$ cat config.mk
export PLATFORM = asap7
export DESIGN_NAME = mul_iter
export DESIGN_NICKNAME = d
export VERILOG_FILES = /design/src/rtl/mul_iter.sv
export SDC_FILE = /design/constraint.sdc
export NUM_CORES = 1
export LEC_CHECK = 0
export BUFFER_PORTS_ARGS = -buffer_cell BUFx2_ASAP7_75t_R
export CAP_MARGIN = 20
export CORE_ASPECT_RATIO = 1.4
export CORE_UTILIZATION = 25
export CORNER = BC
export CTS_BUF_LIST = BUFx4_ASAP7_75t_R
export DETAILED_ROUTE_END_ITERATION = 10
export SYNTH_ARGS = -nofsm -noshare
export SYNTH_HDL_FRONTEND = slang
export SYNTH_HIERARCHICAL = 1
export SYNTH_MINIMUM_KEEP_SIZE = 0
export SYNTH_SLANG_ARGS = --single-unit
$ cat constraint.sdc
# times in ps, capacitances in fF
create_clock -name clk -period 590 [get_ports clk]
set_input_delay 147.5 -clock clk [delete_from_list [all_inputs] [get_ports clk]]
set_output_delay 147.5 -clock clk [all_outputs]
set_load 1 [all_outputs]
$ cat src/rtl/mul_iter.sv
// -----------------------------------------------------------------------------
// mul_iter -- iterative shift-and-add multiplier (one partial product per cycle)
//
// Implements the four RISC-V M multiply flavours on NUM-bit operands. Signed
// operands are converted to magnitudes on accept. NUM add/shift cycles build
// the unsigned 2*NUM-bit product. One extra cycle negates the product when the
// operand signs differ. The result is then held until the consumer takes it.
//
// Ports
//   clk        in   clock, all state updates on the rising edge
//   rst_n      in   asynchronous active-low reset
//   in_valid   in   request present on op/a/b
//   in_ready   out  block is idle and can accept a request
//   op[1:0]    in   00 MUL, 01 MULH (s x s), 10 MULHSU (s x u), 11 MULHU (u x u)
//   a[NUM-1:0] in   multiplicand (rs1)
//   b[NUM-1:0] in   multiplier (rs2)
//   out_valid  out  result valid
//   out_ready  in   consumer takes the result
//   result     out  low product half for MUL, high half otherwise; 0 when idle
//   busy       out  high whenever an operation is in flight
//
// Also contains cla_adder, the carry-lookahead adder used for the partial sums.
// -----------------------------------------------------------------------------

// cla_adder -- W-bit carry-lookahead adder, no carry in or out.
//   ST = "BK"     : Brent-Kung parallel-prefix carry network
//   ST = other    : "hybird" -- 4-bit lookahead groups, group carries rippled
module cla_adder #(
   parameter int    W  = 33,
   parameter string ST = "hybird"
) (
   input  logic [W-1:0] a,
   input  logic [W-1:0] b,
   output logic [W-1:0] sum
);

   // Brent-Kung: an up-sweep builds prefixes at bit 2^k-1 positions, then a
   // down-sweep fills in the remaining positions from those.
   function automatic logic [W-1:0] add_bk(input logic [W-1:0] x, input logic [W-1:0] y);
      logic [W-1:0] g;
      logic [W-1:0] p;
      logic [W-1:0] p0;
      g  = x & y;
      p  = x ^ y;
      p0 = p;
      for (int d = 1; d < W; d = d * 2) begin
         for (int i = 2 * d - 1; i < W; i = i + 2 * d) begin
            g[i] = g[i] | (p[i] & g[i-d]);
            p[i] = p[i] & p[i-d];
         end
      end
      for (int d = 1 << $clog2(W); d >= 1; d = d / 2) begin
         for (int i = 3 * d - 1; i < W; i = i + 2 * d) begin
            g[i] = g[i] | (p[i] & g[i-d]);
            p[i] = p[i] & p[i-d];
         end
      end
      // g[i] is now the carry out of bit i, i.e. the carry into bit i+1
      return p0 ^ {g[W-2:0], 1'b0};
   endfunction

   // Hybrid: every carry inside a 4-bit group is looked ahead from the group
   // carry-in; group carry-outs ripple into the next group.
   function automatic logic [W-1:0] add_hybrid(input logic [W-1:0] x, input logic [W-1:0] y);
      logic [W-1:0] g;
      logic [W-1:0] p;
      logic [W:0]   c;
      logic         gg;
      logic         gp;
      g    = x & y;
      p    = x ^ y;
      c    = '0;
      for (int s = 0; s < W; s = s + 4) begin
         gg = 1'b0;
         gp = 1'b1;
         for (int i = s; (i < s + 4) && (i < W); i++) begin
            gg     = g[i] | (p[i] & gg);
            gp     = gp & p[i];
            c[i+1] = gg | (gp & c[s]);
         end
      end
      return p ^ c[W-1:0];
   endfunction

   if (ST == "BK") begin : g_bk
      assign sum = add_bk(a, b);
   end else begin : g_hybrid
      assign sum = add_hybrid(a, b);
   end

endmodule

module mul_iter #(
   parameter int    NUM = 32,
   parameter string ST  = "hybird"
) (
   input  logic           clk,
   input  logic           rst_n,
   input  logic           in_valid,
   output logic           in_ready,
   input  logic [1:0]     op,
   input  logic [NUM-1:0] a,
   input  logic [NUM-1:0] b,
   output logic           out_valid,
   input  logic           out_ready,
   output logic [NUM-1:0] result,
   output logic           busy
);

   localparam int CW = $clog2(NUM + 1);

   typedef enum logic [1:0] {
      IDLE = 2'd0,
      CALC = 2'd1,
      FIX  = 2'd2,
      DONE = 2'd3
   } state_t;

   state_t         state_q, state_d;
   logic [1:0]     op_q,    op_d;
   logic           neg_q,   neg_d;
   logic [NUM-1:0] mcand_q, mcand_d;
   logic [NUM-1:0] hi_q,    hi_d;
   logic [NUM-1:0] lo_q,    lo_d;
   logic [CW-1:0]  count_q, count_d;

   logic           sa;
   logic           sb;
   logic [NUM:0]   add_a;
   logic [NUM:0]   add_b;
   logic [NUM:0]   sum;

   // Partial sum: the extra top bit keeps the carry, which shifts into hi.
   assign add_a = {1'b0, hi_q};
   assign add_b = lo_q[0] ? {1'b0, mcand_q} : '0;

   cla_adder #(
      .W  (NUM + 1),
      .ST (ST)
   ) u_add (
      .a   (add_a),
      .b   (add_b),
      .sum (sum)
   );

   // Operand signs only matter for the signed flavours: a for MULH/MULHSU,
   // b for MULH only.
   assign sa = a[NUM-1] & ((op == 2'b01) | (op == 2'b10));
   assign sb = b[NUM-1] & (op == 2'b01);

   // NOTE: every variable driven here gets its default first, so no path can
   // leave one unassigned and infer a latch.
   always_comb begin
      state_d = state_q;
      op_d    = op_q;
      neg_d   = neg_q;
      mcand_d = mcand_q;
      hi_d    = hi_q;
      lo_d    = lo_q;
      count_d = count_q;

      unique case (state_q)
         IDLE: begin
            if (in_valid) begin
               op_d    = op;
               neg_d   = sa ^ sb;
               // Negating the most negative value wraps to itself, which read
               // as unsigned is exactly its magnitude 2^(NUM-1).
               mcand_d = sa ? (~a + NUM'(1)) : a;
               lo_d    = sb ? (~b + NUM'(1)) : b;
               hi_d    = '0;
               count_d = '0;
               state_d = CALC;
            end
         end
         CALC: begin
            // {hi,lo} <= {sum,lo} >> 1: multiplier bits leave lo from the
            // bottom while product bits enter it from the top.
            hi_d    = sum[NUM:1];
            lo_d    = {sum[0], lo_q[NUM-1:1]};
            count_d = count_q + CW'(1);
            if (count_q == CW'(NUM - 1)) begin
               state_d = FIX;
            end
         end
         FIX: begin
            if (neg_q) begin
               {hi_d, lo_d} = ~{hi_q, lo_q} + (2 * NUM)'(1);
            end
            state_d = DONE;
         end
         DONE: begin
            if (out_ready) begin
               state_d = IDLE;
            end
         end
         default: state_d = IDLE;
      endcase
   end

   // NOTE: state registers use non-blocking assignments so every flop samples
   // the pre-edge value of every other flop.
   always_ff @(posedge clk or negedge rst_n) begin
      if (!rst_n) begin
         state_q <= IDLE;
         op_q    <= '0;
         neg_q   <= 1'b0;
         mcand_q <= '0;
         hi_q    <= '0;
         lo_q    <= '0;
         count_q <= '0;
      end else begin
         state_q <= state_d;
         op_q    <= op_d;
         neg_q   <= neg_d;
         mcand_q <= mcand_d;
         hi_q    <= hi_d;
         lo_q    <= lo_d;
         count_q <= count_d;
      end
   end

   assign in_ready  = (state_q == IDLE);
   assign busy      = (state_q != IDLE);
   assign out_valid = (state_q == DONE);
   assign result    = out_valid ? ((op_q == 2'b00) ? lo_q : hi_q) : '0;

endmodule

==> reports/metrics.csv <==
metric,value,unit
p_leak,98.09,nW
cts_tree,done,
postCtsResizedCells,0,
die-width,23.36,um
arrival,333,ps
area_growth,9.035,%
clk_path_buf_depth,2,
reg2reg_slack,122,ps
synth_seq_cells,107,
coreArea,633.5,um2
setup.worst_path.start,state_q[1]$_DFFE_PN0P_,
die_area,745.5,um2
wl,4222,um
fin_skew,5.146,ps
routedLengthm2,1532,um
critPathMaxStageDelay,77,ps
worstSetupStartpointType,register,
synth_top_area_cell,DFFASRHQNx1,
max_cap_viol_count,0,
min_to,count_q[2]$_DFFE_PN0P_,
yosys_warnings,33,
syn_area,159.8,um2
syn_avg_cell_area,0.1295,um2
grt_use_total,6.719,%
firstDrtPassIters,7,
p_clk_share,4.8,%
async_reset_ff_share,100.0,%
relSlewSlack,8.531,%
final_cell_mix,"INVx1 (112), DFFASRHQNx1 (107), TIEHIx1 (107)",
finalMaxSlewViolations,0,
reg2reg_to,hi_q[28]$_DFFE_PN0P_,
whs_path_depth,1,
drive_gt1_share,37.06,%
endpoint_kind,output pin,
peakVddDrop,0.004307,V
die_h,31.91,um
synth_flop_cell,DFFASRHQNx1,
power.net_switching,1.299,mW
cts_buffers,9,
clock_latency,55,ps
synthesis.instances,1234,
p_seq_share,24.3,%
vias,12556,
cts_root_buffer,BUFx4,
fmax,2081,MHz
rows,110,
setup_viol,0,
ctsHoldBuffers,0,
fin_crit_sh,81.43,%
hold_violations,0,
fin_worst_hold_slack,41.38,ps
seq_area_frac_synth,25.39,%
m4_length,420,um
hold_start,count_q[2]$_DFFE_PN0P_,
yosys-top-cells-area,"DFFASRHQNx1 (25%), XOR2x2 (7.5%), OA21x2 (5.2%)",
nNetsFinal,1463,
totalNegativeSetupSlack,0,ps
antenna_left,0,
cts.sinks,107,
seq_area,40.56,um2
routed-wl-m3,2174,um
worstPathCellList,"BUFx3, NOR2x1, OA211x2, BUFx2",
drc,0,
grt_overflow,0,
io_pins,105,
crit_type,reg -> out,
utilization,27.50,%
comb_power_share,70.9,%
place.gp.congestion,0.6311,
intPower,1.684,mW
rr_startpoint,lo_q[0]$_DFFE_PN0P_,
cpMaxStageDelayCell,DFFASRHQNx1,
tightest_slew,292.7,ps
antennaDiodeCount,0,
grt_pass1_wl,6304,um
period_needed,480.4,ps
htree_levels,3,
crit_fanout,34,
grt_max_degree,78,
final_common_cell,INVx1,
p_sw_share,43.55,%
cp.required,443,ps
place_hpwl,3207,um
first_global_vias,11260,
netlist.area_leader.share,25.39,%
viasPerCell,7.813,
start_util,25.22,%
powerDensity,17130,nW/um2
wl_per_cell,2.627,um
rsz0062_at_grt,false,
hp-class,reg -> reg,
final.fill_count,2855,
port_buffers,104,
synth.distinct_cells,54,
path_clk_slew,25,ps
cts_setup_buffers,0,
drtIter0Drc,238,
worst_r2r_path_depth,19,
status,completed,
multi_input_area,107.4,um2
-- power by group through the flow --
stage | logic, mW | clock network (mW) | registers, mW
2_1_floorplan | 1.93 | 0 | 0.672
3_3_place_gp | 2.09 | 0 | 0.728
3_5_place_dp | 2.11 | 0 | 0.730
4_1_cts | 2.11 | 0.145 | 0.722
5_1_grt | 2.20 | 0.153 | 0.737
6_report | 2.11 | 0.144 | 0.725
-- how the worst max path moves through the flow --
stage | to | slack [ps] | cells after the start
after floorplan | hi_q[28]$_DFFE_PN0P_ | 141 | 22
after global placement | hi_q[28]$_DFFE_PN0P_ | 128 | 19
after detailed placement | hi_q[28]$_DFFE_PN0P_ | 126 | 19
after CTS | result[16] | 115 | 4
after global routing | result[16] | 100 | 4
final | result[19] | 110 | 4
-- Yosys cell counts, drive strengths merged, types with 2 or more instances --
cell and count:
AND2 45, AND3 66, AND4 57, AND5 19, AO21 59, AO22 12, AO221 19, AO222 4
AO32 20, AOI21 32, AOI211 16, AOI22 9, BUF 82, DFFASRHQN 107, FA 10, INV 114
MAJ 22, NAND2 84, NAND3 9, NOR2 48, NOR3 2, OA21 82, OA211 52, OA22 4
OA222 2, OA31 9, OAI21 16, OAI22 7, OR2 18, OR3 52, OR4 26, OR5 9
XNOR2 42, XOR2 75
-- routing by layer --
metal	share of wire, %	up-vias	global-route usage (%)
M7	0.33	-	0.2108
M6	0.024	8	0
M5	1.8	8	1.408
M4	9.9	74	1.745
M3	51	729	14.25
M2	36	7110	14.98
M1	-	4627	-
-- registers in the layout, indices dropped and copies added (netlist names) --
signal	cells
state_q	2
hi_q	32
lo_q	32
neg_q	1
mcand_q	32
count_q	6
op_q	2
-- stage by stage --
step	area [um2]	cells	setup slack (ps)	power, mW
2_1_floorplan	164.4	1341	140.5	2.602
3_3_place_gp	172.6	1592	127.9	2.815
3_5_place_dp	172.6	1592	125.5	2.836
4_1_cts	174.2	1607	115.3	2.977
5_1_grt	174.2	1607	100.3	3.090
6_report	174.2	1607	109.6	2.983
-- worst max-delay path: cells and delay by family (launching register included) --
family	cells	cell delay, ps
flops	1	77
compound gates	1	67
buf+inv	2	53
simple gates	1	66
-- layout make-up --
type	instances	area share, %
Tie cell	109	2.737
Clock buffer	10	0.5859
Inverter	114	2.879
Sequential cell	107	23.29
Multi-Input combinational cell	929	61.66
Clock inverter	5	0.3348
Timing Repair Buffer	113	4.838
Tap cell	220	3.683
-- cell families after synthesis --
logic type               count (synthesis)  synth area share, %
AND/OR/NAND/NOR                        435                26.60
flip-flops                             107                25.39
XOR/XNOR                               117                11.76
adder cells (fa/ha/maj)                 32                3.085
AO/OA/AOI/OAI                          345                25.75
other                                    2              0.05476
buffers and inverters                  196                7.365
Note: power is estimated with default switching activity, not from simulation.
